===== src/rtl/rmst_arbiter.sv =====
`timescale 1ns/1ps
// -----------------------------------------------------------------------------
// rmst_arbiter
// Shares one read master and its return stream between two requesters,
// IFM and WGT. A granted requester gets its address and transfer size issued
// to the read master. The shared stream is then routed to that requester
// until the read master reports completion.
//
// Configuration macro:
//   RMST_ARB_RR_EN  defined   -> simultaneous requests alternate (round robin)
//                   undefined -> IFM always wins simultaneous requests
//
// Ports:
//   clk, rst                        clock, asynchronous active-high reset
//   ifm_req/wgt_req                 level requests, held until matching done
//   ifm/wgt_addr_base, _offset      transfer address = base + offset (mod 2^64)
//   ifm_done/wgt_done               one-cycle completion pulse to requester
//   ifm/wgt_tvalid, _tdata, _tready routed stream per requester
//   rmst_start/addr/size/done       shared read-master command/completion
//   s_tvalid/s_tdata/s_tready       shared read-master stream
//   grant                           one-hot owner (bit0 IFM, bit1 WGT)
//   busy                            high whenever not IDLE
//   xfer_err                        sticky beat-count mismatch flag
// -----------------------------------------------------------------------------
module rmst_arbiter #(
    parameter int DATA_WIDTH     = 512,
    parameter int IFM_XFER_BYTES = 46080,
    parameter int WGT_XFER_BYTES = 18432
) (
    input  logic                  clk,
    input  logic                  rst,
    input  logic                  ifm_req,
    input  logic                  wgt_req,
    input  logic [63:0]           ifm_addr_base,
    input  logic [63:0]           wgt_addr_base,
    input  logic [63:0]           ifm_offset,
    input  logic [63:0]           wgt_offset,
    output logic                  ifm_done,
    output logic                  wgt_done,
    output logic                  ifm_tvalid,
    output logic                  wgt_tvalid,
    output logic [DATA_WIDTH-1:0] ifm_tdata,
    output logic [DATA_WIDTH-1:0] wgt_tdata,
    input  logic                  ifm_tready,
    input  logic                  wgt_tready,
    output logic                  rmst_start,
    output logic [63:0]           rmst_addr,
    output logic [63:0]           rmst_size,
    input  logic                  rmst_done,
    input  logic                  s_tvalid,
    input  logic [DATA_WIDTH-1:0] s_tdata,
    output logic                  s_tready,
    output logic [1:0]            grant,
    output logic                  busy,
    output logic                  xfer_err
);

    localparam int BEAT_BYTES = DATA_WIDTH / 8;
    localparam int MAX_BYTES  = (IFM_XFER_BYTES > WGT_XFER_BYTES) ? IFM_XFER_BYTES : WGT_XFER_BYTES;
    localparam int MAX_BEATS  = MAX_BYTES / BEAT_BYTES;
    // One spare code above the largest legal count so an overrun cannot
    // wrap back onto a matching value.
    localparam int BEAT_W     = $clog2(MAX_BEATS + 2);

    localparam logic [63:0] IFM_SIZE    = 64'(IFM_XFER_BYTES);
    localparam logic [63:0] WGT_SIZE    = 64'(WGT_XFER_BYTES);
    localparam logic [63:0] BEAT_BYTES64 = 64'(BEAT_BYTES);

    typedef enum logic [1:0] {
        ST_IDLE  = 2'd0,
        ST_ISSUE = 2'd1,
        ST_XFER  = 2'd2,
        ST_DONE  = 2'd3
    } state_t;

    state_t              state_q, state_d;
    logic [1:0]          grant_q, grant_d;
    logic [63:0]         addr_q, addr_d;
    logic [63:0]         size_q, size_d;
    logic [BEAT_W-1:0]   beat_q, beat_d;
    logic                err_q, err_d;
    logic                start_q, start_d;

    logic                in_xfer;
    logic                beat_fire;
    logic [63:0]         beat_total;
    logic                pick_wgt;

    // ---------------------------------------------------------------- arbitration
`ifdef RMST_ARB_RR_EN
    // 1 = WGT was granted last, so IFM wins the next tie.
    logic wgt_last_q, wgt_last_d;

    always_comb begin
        wgt_last_d = wgt_last_q;
        if (state_q == ST_DONE) begin
            wgt_last_d = grant_q[1];
        end
    end

    always_ff @(posedge clk or posedge rst) begin
        if (rst) begin
            wgt_last_q <= 1'b1;
        end else begin
            wgt_last_q <= wgt_last_d;
        end
    end

    assign pick_wgt = wgt_req & (~ifm_req | ~wgt_last_q);
`else
    assign pick_wgt = wgt_req & ~ifm_req;
`endif

    // ---------------------------------------------------------------- stream routing
    assign in_xfer    = (state_q == ST_XFER);
    assign ifm_tdata  = s_tdata;
    assign wgt_tdata  = s_tdata;
    assign ifm_tvalid = in_xfer & grant_q[0] & s_tvalid;
    assign wgt_tvalid = in_xfer & grant_q[1] & s_tvalid;
    assign s_tready   = in_xfer & ((grant_q[0] & ifm_tready) | (grant_q[1] & wgt_tready));
    assign beat_fire  = in_xfer & s_tvalid & s_tready;

    // Include a beat that handshakes in the same cycle as rmst_done.
    assign beat_total = 64'(beat_q) + 64'(beat_fire);

    // ---------------------------------------------------------------- next state
    always_comb begin
        // NOTE: every signal gets a default first so no path leaves it unassigned (no latch).
        state_d = state_q;
        grant_d = grant_q;
        addr_d  = addr_q;
        size_d  = size_q;
        beat_d  = beat_q;
        err_d   = err_q;
        start_d = 1'b0;

        case (state_q)
            ST_IDLE: begin
                if (ifm_req | wgt_req) begin
                    grant_d = pick_wgt ? 2'b10 : 2'b01;
                    addr_d  = pick_wgt ? (wgt_addr_base + wgt_offset)
                                       : (ifm_addr_base + ifm_offset);
                    size_d  = pick_wgt ? WGT_SIZE : IFM_SIZE;
                    beat_d  = '0;
                    state_d = ST_ISSUE;
                end
            end
            ST_ISSUE: begin
                // Registered start: high for exactly the first XFER cycle.
                start_d = 1'b1;
                state_d = ST_XFER;
            end
            ST_XFER: begin
                if (beat_fire && (beat_q != '1)) begin
                    beat_d = beat_q + 1'b1;
                end
                if (rmst_done) begin
                    state_d = ST_DONE;
                    if (beat_total != (size_q / BEAT_BYTES64)) begin
                        err_d = 1'b1;
                    end
                end
            end
            ST_DONE: begin
                grant_d = 2'b00;
                state_d = ST_IDLE;
            end
            default: state_d = ST_IDLE;
        endcase
    end

    // ---------------------------------------------------------------- state registers
    always_ff @(posedge clk or posedge rst) begin
        if (rst) begin
            state_q <= ST_IDLE;
            grant_q <= 2'b00;
            addr_q  <= '0;
            size_q  <= '0;
            beat_q  <= '0;
            err_q   <= 1'b0;
            start_q <= 1'b0;
        end else begin
            // NOTE: non-blocking assignments so every flop samples pre-edge values.
            state_q <= state_d;
            grant_q <= grant_d;
            addr_q  <= addr_d;
            size_q  <= size_d;
            beat_q  <= beat_d;
            err_q   <= err_d;
            start_q <= start_d;
        end
    end

    // ---------------------------------------------------------------- outputs
    assign ifm_done   = (state_q == ST_DONE) & grant_q[0];
    assign wgt_done   = (state_q == ST_DONE) & grant_q[1];
    assign rmst_start = start_q;
    assign rmst_addr  = addr_q;
    assign rmst_size  = size_q;
    assign grant      = grant_q;
    assign busy       = (state_q != ST_IDLE);
    assign xfer_err   = err_q;

endmodule


===== config.mk =====
export PLATFORM = ihp-sg13g2
export DESIGN_NAME = rmst_arbiter
export DESIGN_NICKNAME = d
export VERILOG_FILES = /design/src/rtl/rmst_arbiter.sv
export SDC_FILE = /design/constraint.sdc
export NUM_CORES = 1
export LEC_CHECK = 0
export BUFFER_PORTS_ARGS = -buffer_cell sg13g2_buf_4
export CAP_MARGIN = 20
export CELL_PAD_IN_SITES_DETAIL_PLACEMENT = 0
export CELL_PAD_IN_SITES_GLOBAL_PLACEMENT = 1
export CORE_AREA = 18 18 635 638
export DETAILED_ROUTE_END_ITERATION = 10
export DIE_AREA = 0 0 653 656
export GPL_TIMING_DRIVEN = 0
export HOLD_SLACK_MARGIN = 0.02
export PLACE_DENSITY = 0.32
export SLEW_MARGIN = 20
export SYNTH_ARGS = -nofsm -noshare
export SYNTH_HDL_FRONTEND = slang
export SYNTH_SLANG_ARGS = --single-unit
export TNS_END_PERCENT = 20

===== constraint.sdc =====
create_clock -name clk -period 2.15 [get_ports clk]
set_input_delay 0.215 -clock clk [delete_from_list [all_inputs] [get_ports clk]]
set_output_delay 0.215 -clock clk [all_outputs]
set_load 0.05 [all_outputs]

======== Yosys cells after proc, flatten, opt, wreduce, memory -nomap -nowiden ========
Index checks and enable logic that the tools add are counted.
word-level totals
  register bits after elaboration ......... 144
  output and inout port bits .............. 1162
  bits of input ports ..................... 776
cells by class
  multiplexer cells ....................... 12
  bitwise gates (word level) .............. 15
  add/subtract/negate cells ............... 4
  reduce and logical (&&, ||, !) cells .... 10
  eq/ne operators ......................... 8
operator list
  cell                                                             count
  64-bit adder                                                     2
  64-bit 2-to-1 mux                                                1
  11-bit by 58-bit != test with 1-bit output                       1
  10-bit 2-to-1 mux                                                2
  10-bit case mux with 2 select lines                              1
  16-bit 2-to-1 mux                                                1
  1-bit AND                                                        12
  10-bit by 1-bit adder with 11-bit output                         1
  10-bit by 1-bit adder with 10-bit output, second input constant  1
  10-bit != test, second input constant                            1
  2-bit 2-to-1 mux                                                 4
  2-bit case mux with 4 select lines                               1
  2-bit AND reduction                                              3
  3-bit AND reduction                                              2
  2-bit nonzero test                                               3
  2-bit == test, second input constant                             2
  2-bit != test, second input constant                             2
  2-bit case mux with 2 select lines                               1
  2-bit by 1-bit == test with 1-bit output, second input constant  1
  2-bit zero test                                                  1
  2-bit by 1-bit != test with 1-bit output, second input constant  1
  1-bit bitwise OR                                                 2
  1-bit logical AND                                                1
  1-bit 2-to-1 mux                                                 1
  1-bit NOT                                                        1

======== Logic depth before layout (Yosys ltp) ========
Gate-level depths: netlist (run 1).
  depth in word-level cells ............... 7
  depth in mapped cells ................... 20
  gate-level depth less buffers ........... 16

======== Worst setup path after synthesis (run 1) ========
Ideal clock, no wire load.
  kind .................................... input port to flip-flop
  start point ............................. in ifm_offset[26]
  end point ............................... reg addr_q[63], in the netlist rmst_addr[63]
  data required time ...................... 2025 ps
  cell stages on the path ................. 18
  buffers on the path ..................... 2
  arrival ................................. 2204 ps
  slack ................................... -179 ps
  cell sequence ........................... buf_2 a21o_1 a221oi_1 or4_1 nand4_1 and4_1 nor4_2 a221oi_1 o21ai_1 a221oi_1 buf_4 o21ai_1 a21oi_2 o21ai_1 a21oi_1 xnor2_1 a221oi_1 o21ai_1
between the ends
  word-level cells in the longest chain between the ends .. 2
ends and longest elaborated chain
  item                    line  text
  start: declaration      36    input logic [63:0] ifm_offset,
  64-bit adder            142   : (ifm_addr_base + ifm_offset);
  64-bit 2-to-1 mux       141   addr_d = pick_wgt ? (wgt_addr_base + wgt_offset)
  end signal: assignment  186   addr_q <= addr_d;
  end: declaration        78    logic [63:0] addr_q, addr_d;
Every way passes these cells.
A chain may end at the register's enable or synchronous reset.

======== Final worst setup path (run 1) ========
  start point ............................. in wgt_addr_base[2]
  end point ............................... reg addr_q[9], in the netlist rmst_addr[9]
between the ends
  word-level cells in the longest chain between the ends .. 2
ends and longest elaborated chain
  item                line  text
  start: declaration  35    input logic [63:0] wgt_addr_base,
  64-bit adder        141
  64-bit 2-to-1 mux   141
Every way passes these cells.

==> summary.md, run 1 <==
| Metric | Value |
|---|---|
| Leakage | `20800 nW` |
| Die area | `0.428 mm²` |
| Tap Cells | `0` |
| H-tree lvl count | `4` |
| Hold WC Path Type | `in2reg` |
| Worst EP required | `2280 ps` |
| Synth top area cells | `buf_1, dfrbpq_1, xnor2_1` |
| Critical Path Most Common Cell | `buf_1` |
| Clock buffer depth | `2` |
| Vias | `24141` |
| Library cells used by synthesis | `35` |
| Synth cell count leaders | `buf_1, o21ai_1, xnor2_1, nor2_1, nand2_1` |
| Vias in the first global route | `23977` |
| Synth warn | `1` |
| Placed inst area | `0.0472 mm²` |
| Placed Cells | `4191` |
| Clock Skew | `13.4 ps` |
| Final antenna-violating net count | `0` |
| Minimum clock period | `2810 ps` |
| Unrepaired setup endpoints after global routing | `yes` |
| WL per Instance | `75.2 µm` |
| Final Hold Fails | `0` |
| Power Density | `289 mW/mm²` |
| Largest net degree at the start of global routing | `17` |
| Clk root buf | `buf_16` |
| Pre-CTS setup slack | `-1870 ps` |
| CTS tree | `built` |
| Post-synth top area cell | `buf_1` |
| Final core utilization | `13.2%` |
| Starting density of the core | `7.58%` |
| Port Buffer Count | `1202` |
| Nets | `5087` |
| Crit-path max FO | `3` |
| CP arrival | `2940 ps` |
| Worst VDD drop | `0.00920 V` |
| WP buf/inv | `23` |
| Most frequent cell after synthesis | `buf_1` |
| Final instance area | `0.0502 mm²` |
| RD Place Congestion | `0.839` |
| Vias per cell | `5.49` |
| Max Freq | `0.355 GHz` |
| Worst path max stage delay | `280 ps` |
| Crit end category | `flop` |
| Slew Viols, Final | `0` |
| Drt pass-1 iters | `5` |
| Predominant post-synthesis flop cell | `dfrbpq_1` |
| Area delta synth->final | `74.4%` |
| TritonCTS buffer count | `17` |
| DP Wirelength | `315000 µm` |
| Clock sink count | `82` |
| DRC | `0` |
| Clk Latency, worst-skew pair | `250 ps` |
| CORE AREA | `0.380 mm²` |
| Pins over their fanout limit | `2` |
| Syn Area/Cell | `9.96 µm²` |
| Top Family by Delay on Critical Path | `buffers and inverters` |
| Proportion of layout cells with a drive suffix above 1 | `32.4%` |
| Sequential share of the synthesized area | `14.0%` |
| Die Wd | `653 µm` |
| CP startpoint kind | `primary input` |
| Critical Setup Path Class | `in2reg` |
| Status | `complete, but fails checks` |
| Total Wirelength | `331000 µm` |
| Post-Syn Area | `0.0288 mm²` |
| Reg clk slew, reported paths | `30 ps` |
| Actual slew at the worst max-slew pin | `624 ps` |
| Final setup violation count | `43` |
| Initial antenna violation count | `101` |
| Seq cells post-synth | `82` |
| Final Cycle Share | `131%` |
| 1st-iter DRT viols | `1849` |
| Post-Synthesis Cells | `2887` |
| Slowest cell on the critical path | `o21ai_1` |
| Slew margin rel. | `75.1%` |
| Gr ovfl total | `0` |
| Final WS setup | `-664 ps` |
| First-pass GRT wire length | `387000 µm` |
| Final cell count without fillers | `4400` |
| Die Y | `656 µm` |
| Max_cap viols | `0` |
| Yosys top cell area share | `32.4%` |
| Failing checks | `max-fanout violations, negative setup slack` |
| I/O Pins | `1938` |
| GRT Util Overall | `9.54%` |
| Num rows | `163` |
final cells by class:
class / count / area, µm²
Antenna cell: 77 / 419
Buffer: 1340 / 10400
Clock buffer: 17 / 771
Clock inverter: 14 / 76.2
Fill cell: 28845 / 330000
Inverter: 67 / 367
Multi-Input combinational cell: 1397 / 14700
Sequential cell: 82 / 4020
Tie cell: 58 / 421
Timing Repair Buffer: 1348 / 19000
worst reg2reg max path: stages (launching register included):
cell and delay (ps):
dfrbpq_1 170, buf_1 100, buf_4 130, nand2b_1 60, buf_4 120, nor2_1 120, and2_2 160, buf_2 120
buf_4 130, nand2_1 90, nor2_2 70, nand4_1 120, a21oi_1 120, nand3b_1 100, o21ai_1 50, nand2_1 50
nand3_1 140, nand3_1 90, nand2b_1 50
path summary, 6_finish.rpt:
| kind | start | depth (start not counted) | endpoint | slack (ps) |
|---|---|---|---|---|
| max | wgt_addr_base[2] | 34 | rmst_addr[9]$_DFFE_PP0P_ | -660 |
| min | rmst_done | 3 | xfer_err$_DFFE_PP0P_ | 150 |
| max reg2reg | state_q[1]$_DFFE_PP0P_ | 18 | xfer_err$_DFFE_PP0P_ | 50 |
| min reg2reg | rmst_addr[49]$_DFFE_PP0P_ | 2 | rmst_addr[49]$_DFFE_PP0P_ | 290 |
| max in group asynchronous | rst | 6 | rmst_addr[16]$_DFFE_PP0P_ | 510 |
| min in group asynchronous | rst | 3 | rmst_addr[28]$_DFFE_PP0P_ | 570 |
report_power, final:
part | total (mW) | switching (mW) | internal (mW)
logic | 9.36 | 6.21 | 3.15
clock network | 1.88 | 0.700 | 1.16
registers | 3.24 | 0.284 | 2.96
cells by family after synthesis:
kind of cell	after synthesis	synth area share (%)
AO/OA/AOI/OAI	517	18.3
other	1	0.0252
AND/OR/NAND/NOR	628	19.0
buffers and inverters	1407	35.9
flip-flops	82	14.0
multiplexers	4	0.252
XOR/XNOR	248	12.5
flip-flops by register name, summed over array words and instances, names as in the netlist:
| register | flops |
|---|---|
| beat_q | 10 |
| grant | 2 |
| rmst_addr | 64 |
| rmst_size | 2 |
| rmst_start | 1 |
| state_q | 2 |
| xfer_err | 1 |
per-layer routing:
metal | routed length, µm | global-route usage, % | vias up | part of all wire (%)
Metal1 | - | - | 11126 | -
Metal2 | 157000 | 21.0 | 11930 | 47
Metal3 | 153000 | 16.1 | 917 | 46
Metal4 | 16700 | 1.14 | 168 | 5.1
Metal5 | 4010 | 0.342 | - | 1.2
timing repair:
action	in CTS	in global routing
pin swaps	66	58
resized for setup	72	57
setup buffers	37	64
endpoints found under the hold margin	0	0
hold buffers	0	0
setup endpoints to repair	70	70
through the flow:
stage / TNS (ps) / power [mW] / hold WS, ps
3_3_place_gp: -152250 / 12.5 / 276
4_1_cts: -18770 / 14.6 / 86.9
5_1_grt: -27080 / 15.4 / 95.0
6_report: -15420 / 14.5 / 149
3_5_place_dp: -64080 / 12.6 / 282
2_1_floorplan: -921 / 8.27 / 281
placed cells by master, fill, tap and decap left out, types with 77 or more instances in the layout:
cell,netlist,layout
buf_1,1283,1378
buf_4,14,1215
o21ai_1,228,228
xnor2_1,160,160
nand2_1,155,152
nor2_1,158,147
a21oi_1,134,111
xor2_1,88,88
dfrbpq_1,82,82
inv_1,67,80
antennanp,0,77
a21o_1,78,77
No activity file was read; power rests on OpenSTA's default activity.
==> inputs of run 2 (changes only) <==
- CELL_PAD_IN_SITES_DETAIL_PLACEMENT: 0 -> unset
- CELL_PAD_IN_SITES_GLOBAL_PLACEMENT: 1 -> unset
- CORE_AREA: 18 18 635 638 -> 18 18 647 650
- DIE_AREA: 0 0 653 656 -> 0 0 665 668
- PLACE_DENSITY: 0.32 -> 0.3
==> run 2 against run 1 <==
The flow still finishes with violations (max-fanout violations, negative setup slack). Critical path depth is 12 lower. Maximum frequency fell by 3.9%. Total power rose by 0.69%. Largest power group unchanged. Clock skew grew 1.9 ps. Clock-buffer cell count unchanged. Via count grew 3.9%.
==> summary.md, run 2 (synthesized netlist as in run 1, its figures left out) <==
| Metric | Value |
|---|---|
| Proportion of layout cells with a drive suffix above 1 | `32.5% (+0.16 points)` |
| Final setup violation count | `46 (+7.0%)` |
| Critical Setup Path Class | `in2reg` |
| Net switching power | `7.32 mW (+1.8%)` |
| Vias in the first global route | `24457 (+2.0%)` |
| I/O Pins | `1938 (unchanged)` |
| Slew Viols, Final | `0 (unchanged)` |
| Most frequent cells in the layout | `buf_1, buf_4, o21ai_1` |
| Total power | `14.6 mW (+0.69%)` |
| Port Buffer Count | `1202 (unchanged)` |
| Initial antenna violation count | `140 (+39%)` |
| CP startpoint kind | `primary input` |
| Fraction of power consumed by sequential logic | `22.2% (-0.2 points)` |
| DRC | `0 (unchanged)` |
| Die Wd | `665 µm (+1.8%)` |
| H-tree lvl count | `4 (unchanged)` |
| Vias per cell | `5.61 (+2.3%)` |
| Clock buffer depth | `2 (unchanged)` |
| Area of the multi-input gates | `0.0147 mm² (about the same)` |
| 1st-iter DRT viols | `2348 (+27%)` |
| CTS tree | `built` |
| Die Y | `668 µm (+1.8%)` |
| Tap Cells | `0 (unchanged)` |
| Num rows | `166 (+1.8%)` |
| Failing checks | `max-fanout violations, negative setup slack` |
| Clock sink count | `82 (unchanged)` |
| Max FFs per register | `64 (unchanged)` |
| Reg clk slew, reported paths | `30 ps (about the same)` |
| Worst VDD drop | `0.00441 V (-52%)` |
| Final Cycle Share | `136% (+5.3 points)` |
| Switching Share | `50.2% (+0.52 points)` |
| Commonest non-fill, non-tap cell in the layout | `buf_1` |
| Reg2reg setup slack | `100 ps (+50 ps)` |
| P_int | `7.24 mW (-0.37%)` |
| Critical path origin | `ifm_addr_base[29]` |
| Gr ovfl total | `0 (unchanged)` |
| End of the worst register-to-register path | `beat_q[7]$_DFFE_PP0P_` |
| Hold_sp | `rmst_done` |
| Nets | `5063 (-0.47%)` |
| TritonCTS buffer count | `17 (unchanged)` |
| RD Place Congestion | `0.842 (+0.41%)` |
| Final WS setup | `-777 ps (-114 ps)` |
| Worst EP required | `2260 ps (-20 ps)` |
| CORE AREA | `0.394 mm² (+3.8%)` |
| Area delta synth->final | `75.1%` |
| Status | `complete, but fails checks` |
| Minimum clock period | `2930 ps (+114 ps)` |
| FF/Latch Area | `0.00402 mm² (unchanged)` |
| Max Freq | `0.342 GHz (-3.9%)` |
| Leakage | `21700 nW (+4.2%)` |
| Fillers | `30048 (+4.2%)` |
| Worst r2r src | `beat_q[0]$_DFFE_PP0P_` |
| Clk root buf | `buf_16` |
| Final core utilization | `12.8% (-0.43 points)` |
| First-pass GRT wire length | `423000 µm (+9.4%)` |
| CP arrival | `3040 ps (+100 ps)` |
| Crit end category | `flop` |
| Clk network pwr share | `12.9% (about the same)` |
| Crit-path max FO | `5 (+2)` |
| Max_cap viols | `0 (unchanged)` |
| Pins over their fanout limit | `2 (unchanged)` |
| Hold Path Stages | `3 (unchanged)` |
| Total Wirelength | `368000 µm (+11%)` |
| Placed Cells | `4191 (unchanged)` |
| WHS Endpoint | `xfer_err$_DFFE_PP0P_` |
| Final Hold Fails | `0 (unchanged)` |
| Clk Latency, worst-skew pair | `250 ps (about the same)` |
| Unrepaired setup endpoints after global routing | `yes` |
| WL per Instance | `82.4 µm (+9.6%)` |
| Die area | `0.444 mm² (+3.7%)` |
| Starting density of the core | `7.30% (-0.28 points)` |
| Final cell count without fillers | `4470 (+1.6%)` |
| Hold buffers post-CTS | `0 (unchanged)` |
| Clock Skew | `15.3 ps (+1.89 ps)` |
| Power Density | `290 mW/mm² (+0.28%)` |
| Drt pass-1 iters | `5 (unchanged)` |
| Comb pwr share | `64.9% (+0.3 points)` |
| Final antenna-violating net count | `0 (unchanged)` |
| Hold WC Path Type | `in2reg` |
| Path depth of the worst reg2reg path | `18 (unchanged)` |
| Vias | `25084 (+3.9%)` |
| Actual slew at the worst max-slew pin | `644 ps (+20.5 ps)` |
| Slew margin rel. | `74.3% (-0.82 points)` |
| DP Wirelength | `352000 µm (+12%)` |
| GRT Util Overall | `10.3% (+0.71 points)` |
| Largest net degree at the start of global routing | `17 (unchanged)` |
-- run 2: worst max-delay path: stages --
cell and delay, ps:
buf_8 70, xnor2_1 250, or4_1 250, nor4_2 180
buf_8 130, nand3b_1 100, a21oi_2 120, nor4_2 70
buf_8 90, buf_16 70, a221oi_1 170, buf_8 140
o21ai_1 70, a221oi_1 210, buf_4 170, o21ai_1 120
a21oi_2 110, o21ai_1 80, a21oi_1 90, xnor2_1 100
a221oi_1 140, o21ai_1 70
-- run 2: worst max-delay path by stage --
stage / end
floorplan: rmst_addr[63]$_DFFE_PP0P_
global route: rmst_addr[63]$_DFFE_PP0P_
CTS: rmst_addr[63]$_DFFE_PP0P_
global placement: rmst_addr[63]$_DFFE_PP0P_
detailed placement: rmst_addr[63]$_DFFE_PP0P_
finish: rmst_addr[63]$_DFFE_PP0P_
-- run 2: what timing repair did --
item | in CTS | in global routing
gates cloned | 0 | 0
endpoints found under the setup margin | 72 | 65
pin swaps | 62 | 67
setup buffers | 37 | 44
resized for setup | 74 | 40
-- run 2: final cells by class --
cell class | instances | area share, %
antenna | 171 | 1.85
tie | 58 | 0.836
sequential | 82 | 7.98
inverter | 67 | 0.724
multi-input combinational | 1397 | 29.2
buffer | 1338 | 20.6
clock buffer | 17 | 1.53
timing repair buffer | 1326 | 37.2
clock inverter | 14 | 0.151
-- run 2: power by group through the flow --
stage / clock network (mW) / logic [mW] / registers, mW
2_1_floorplan: 0 / 4.15 / 4.13
3_3_place_gp: 0 / 9.37 / 3.27
3_5_place_dp: 0 / 9.47 / 3.26
4_1_cts: 1.93 / 9.62 / 3.24
5_1_grt: 2.01 / 10.2 / 3.29
6_report: 1.87 / 9.47 / 3.24
-- run 2: per-stage QoR --
stage	hold WS (ps)	instance area [µm²]	TNS, ps	setup WS [ps]
2_1_floorplan	281	29400	-921	-144
3_3_place_gp	275	46800	-161490	-2130
3_5_place_dp	280	47200	-70930	-2140
4_1_cts	81.8	48900	-23680	-924
5_1_grt	95.5	49900	-31130	-1070
6_report	165	50400	-18870	-777
-- run 2: layer usage --
metal   routed length [µm]  GRT usage (%)  up-vias  part of all wire [%]
Metal5                3430          0.188        -                  0.93
Metal4               29800           2.04      262                   8.1
Metal3              180000           18.3     1273                    49
Metal2              156000           20.8    12373                    42
Metal1                   -              -    11176                     -
==> inputs of run 3 (changes only) <==
==> constraint.sdc (replaced) <==
create_clock -name clk -period 2.45 [get_ports clk]
set_input_delay 0.245 -clock clk [delete_from_list [all_inputs] [get_ports clk]]
set_output_delay 0.245 -clock clk [all_outputs]
set_load 0.02 [all_outputs]
==> run 3 against run 2 <==
The run still ends with max-fanout violations, negative setup slack unresolved. Via count is 0.89% higher. Utilization hardly changed. Clock skew is 1.4 ps higher. Die area stayed put. Non-clock buffer count is 21 higher. Sequential cell count stayed put. Critical path depth is 2 lower. Worst hold slack better by 6.5 ps. Final cell count is 0.22% higher. Clock power is 11% lower. Clock-buffer cell count stayed put. Final area hardly changed. Critical endpoint is now rmst_addr[60]$_DFFE_PP0P_.
==> summary.md, run 3 (synthesized netlist as in run 1, its figures left out) <==
| Metric | Value |
|---|---|
| Slowest cell on the critical path | `a221oi_1` |
| Final setup violation count | `25 (-46%)` |
| Metal3 Routed Length | `176000 µm (-1.8%)` |
| Clk Latency, worst-skew pair | `250 ps (about the same)` |
| Final antenna-violating net count | `0 (unchanged)` |
| Tap Cells | `0 (unchanged)` |
| H-tree lvl count | `4 (unchanged)` |
| Total Wirelength | `373000 µm (+1.2%)` |
| Initial antenna violation count | `155 (+11%)` |
| Reg clk slew, reported paths | `30 ps (about the same)` |
| Area of the multi-input gates | `0.0147 mm² (about the same)` |
| Num rows | `166 (unchanged)` |
| First-pass GRT wire length | `428000 µm (+1.1%)` |
| Final Hold Fails | `0 (unchanged)` |
| Vias per cell | `5.65 (+0.67%)` |
| Leakage | `21700 nW (about the same)` |
| Final WS setup | `-456 ps (+321 ps)` |
| FF/Latch Area | `0.00402 mm² (unchanged)` |
| Gr ovfl total | `0 (unchanged)` |
| Slew Viols, Final | `0 (unchanged)` |
| Power Density | `221 mW/mm² (-24%)` |
| CP startpoint kind | `primary input` |
| Final instance area | `0.0504 mm² (about the same)` |
| Clock buffer depth | `2 (unchanged)` |
| Path depth of the worst reg2reg path | `18 (unchanged)` |
| Vias | `25308 (+0.89%)` |
| Hold buffers post-CTS | `0 (unchanged)` |
| Status | `complete, but fails checks` |
| TNS Setup | `-4340 ps (+14530 ps)` |
| Critical Path End | `rmst_addr[60]$_DFFE_PP0P_` |
| Clock sink count | `82 (unchanged)` |
| Fillers | `30064 (+0.053%)` |
| WL per Instance | `83.2 µm (+0.93%)` |
| Hold Path Stages | `3 (unchanged)` |
| Clock Skew | `16.7 ps (+1.41 ps)` |
| Final Cycle Share | `119%` |
| Largest net degree at the start of global routing | `17 (unchanged)` |
| Area delta synth->final | `75.2% (about the same)` |
| CORE AREA | `0.394 mm² (unchanged)` |
| GRT Util Overall | `10.4% (+0.12 points)` |
| GR Util Metal3 | `18.0% (-0.32 points)` |
| Final core utilization | `12.8% (about the same)` |
| Starting density of the core | `7.30% (unchanged)` |
| GR Util Metal2 | `21.4% (+0.59 points)` |
| Port Buffer Count | `1202 (unchanged)` |
| End of the worst register-to-register path | `beat_q[6]$_DFFE_PP0P_` |
| Minimum clock period | `2910 ps` |
| Critical path origin | `wgt_offset[18]` |
| Reg2reg setup slack | `170 ps (+70 ps)` |
| DP Wirelength | `356000 µm (+1.2%)` |
| Die Y | `668 µm (unchanged)` |
| Critical Path Most Common Cell | `nand4_1` |
| Most frequent cells in the layout | `buf_1, buf_4, o21ai_1` |
| Max Freq | `0.344 GHz` |
| Crit-path max FO | `5 (unchanged)` |
| Slew margin rel. | `70.4% (-3.9 points)` |
| WL Metal2 | `163000 µm (+4.8%)` |
| Proportion of layout cells with a drive suffix above 1 | `32.2% (-0.30 points)` |
| Worst path max stage delay | `490 ps (+240 ps)` |
| Actual slew at the worst max-slew pin | `743 ps (+98.7 ps)` |
| Metal4 Track Usage GR | `2.17% (+0.13 points)` |
| CTS tree | `built` |
| Worst-path cell chain | `buf_4 -> xnor2_1 -> or4_1 -> nor4_2 -> buf_8 -> buf_8 -> a221oi_1 -> nand4_1 -> buf_2 -> nand4_1 -> nand3_1 -> a221oi_1 -> nor3_2 -> buf_2 -> a21o_1 -> a21o_1 -> nand3_1 -> o21ai_1 -> nand4_1 -> o21ai_1` |
| Max_cap viols | `0 (unchanged)` |
| Pins over their fanout limit | `1 (-1)` |
| Worst r2r src | `beat_q[1]$_DFFE_PP0P_` |
| Nets | `5084 (+0.41%)` |
| Failing checks | `max-fanout violations, negative setup slack` |
| Die Wd | `665 µm (unchanged)` |
| Die area | `0.444 mm² (unchanged)` |
| Crit end category | `flop` |
| RD Place Congestion | `0.841 (-0.12%)` |
| Most crowded layer after global routing | `Metal2` |
| I/O Pins | `1938 (unchanged)` |
| Clk root buf | `buf_16` |
| Vias in the first global route | `24843 (+1.6%)` |
| CP arrival | `3040 ps (about the same)` |
| Placed inst area | `0.0470 mm² (-0.45%)` |
| Max FFs per register | `64 (unchanged)` |
| Hold WC Path Type | `in2reg` |
| Metal4 routed WL | `27700 µm (-7.0%)` |
| Worst VDD drop | `0.0160 V (+260%)` |
| DRC | `0 (unchanged)` |
| 1st-iter DRT viols | `2344 (-0.17%)` |
| Worst EP required | `2580 ps (+320 ps)` |
| Commonest non-fill, non-tap cell in the layout | `buf_1` |
| Drt pass-1 iters | `5 (unchanged)` |
| Critical Setup Path Class | `in2reg` |
| TritonCTS buffer count | `17 (unchanged)` |
| Unrepaired setup endpoints after global routing | `yes` |
[run 3: cell types whose count changed in the layout (fill, tap and decap cells not counted), moves of 2 or more]
| cell | before | now |
|---|---|---|
| antennanp | 171 | 160 |
| a21oi_2 | 32 | 24 |
| nand2_2 | 2 | 5 |
| nand2_1 | 153 | 150 |
| inv_1 | 81 | 79 |
| buf_1 | 1353 | 1380 |
| a21oi_1 | 108 | 116 |
| buf_2 | 57 | 50 |
| inv_2 | 0 | 2 |
| buf_4 | 1216 | 1221 |
| buf_8 | 29 | 26 |
[run 3: worst min path at each step]
stage	startpoint	to	slack, ps
3_3_place_gp	rmst_addr[17]$_DFFE_PP0P_	rmst_addr[17]$_DFFE_PP0P_	280
2_1_floorplan	beat_q[5]$_DFFE_PP0P_	beat_q[5]$_DFFE_PP0P_	280
3_5_place_dp	rmst_addr[38]$_DFFE_PP0P_	rmst_addr[38]$_DFFE_PP0P_	280
5_1_grt	rmst_done	xfer_err$_DFFE_PP0P_	130
4_1_cts	rmst_done	xfer_err$_DFFE_PP0P_	110
6_report	rmst_done	xfer_err$_DFFE_PP0P_	170
[run 3: stage by stage]
stage / worst slack, ps / instances / hold slack, ps / power, mW
2_1_floorplan: 91.0 / 2944 / 281 / 5.67
3_3_place_gp: -1590 / 4146 / 276 / 9.36
3_5_place_dp: -1590 / 4191 / 279 / 9.46
4_1_cts: -497 / 4266 / 107 / 11.3
5_1_grt: -703 / 4422 / 133 / 11.9
6_report: -456 / 4480 / 171 / 11.2
[run 3: cell type report]
cell class | instances | share of cell area (%)
Timing Repair Buffer | 1349 | 37.5
Antenna cell | 160 | 1.73
Tie cell | 58 | 0.835
Sequential cell | 82 | 7.97
Inverter | 67 | 0.731
Clock buffer | 17 | 1.53
Multi-Input combinational cell | 1397 | 29.2
Buffer | 1336 | 20.4
Clock inverter | 14 | 0.151
[run 3: report_power, final]
group,internal [mW],total [mW],switching [mW]
Sequential,2.60,2.84,0.243
Clock,1.02,1.67,0.626
Combinational,2.67,6.65,3.98
Total,6.29,11.2,4.85
[run 3: layer usage]
| metal | part of all wire, % | vias up |
|---|---|---|
| Metal1 | - | 11208 |
| Metal3 | 47 | 1441 |
| Metal2 | 44 | 12371 |
| Metal5 | 1.5 | - |
| Metal4 | 7.4 | 288 |
[run 3: worst max-delay path: cells and delay by family]
family / cells / cell delay [ps]
xor+xnor: 1 / 160
simple gates: 8 / 1050
compound gates: 6 / 1060
buf+inv: 5 / 530
[run 3: what timing repair did]
item,CTS,global route
gates resized for setup,67,67
setup buffers,47,55
setup endpoints to repair,54,49
pin swaps,68,69
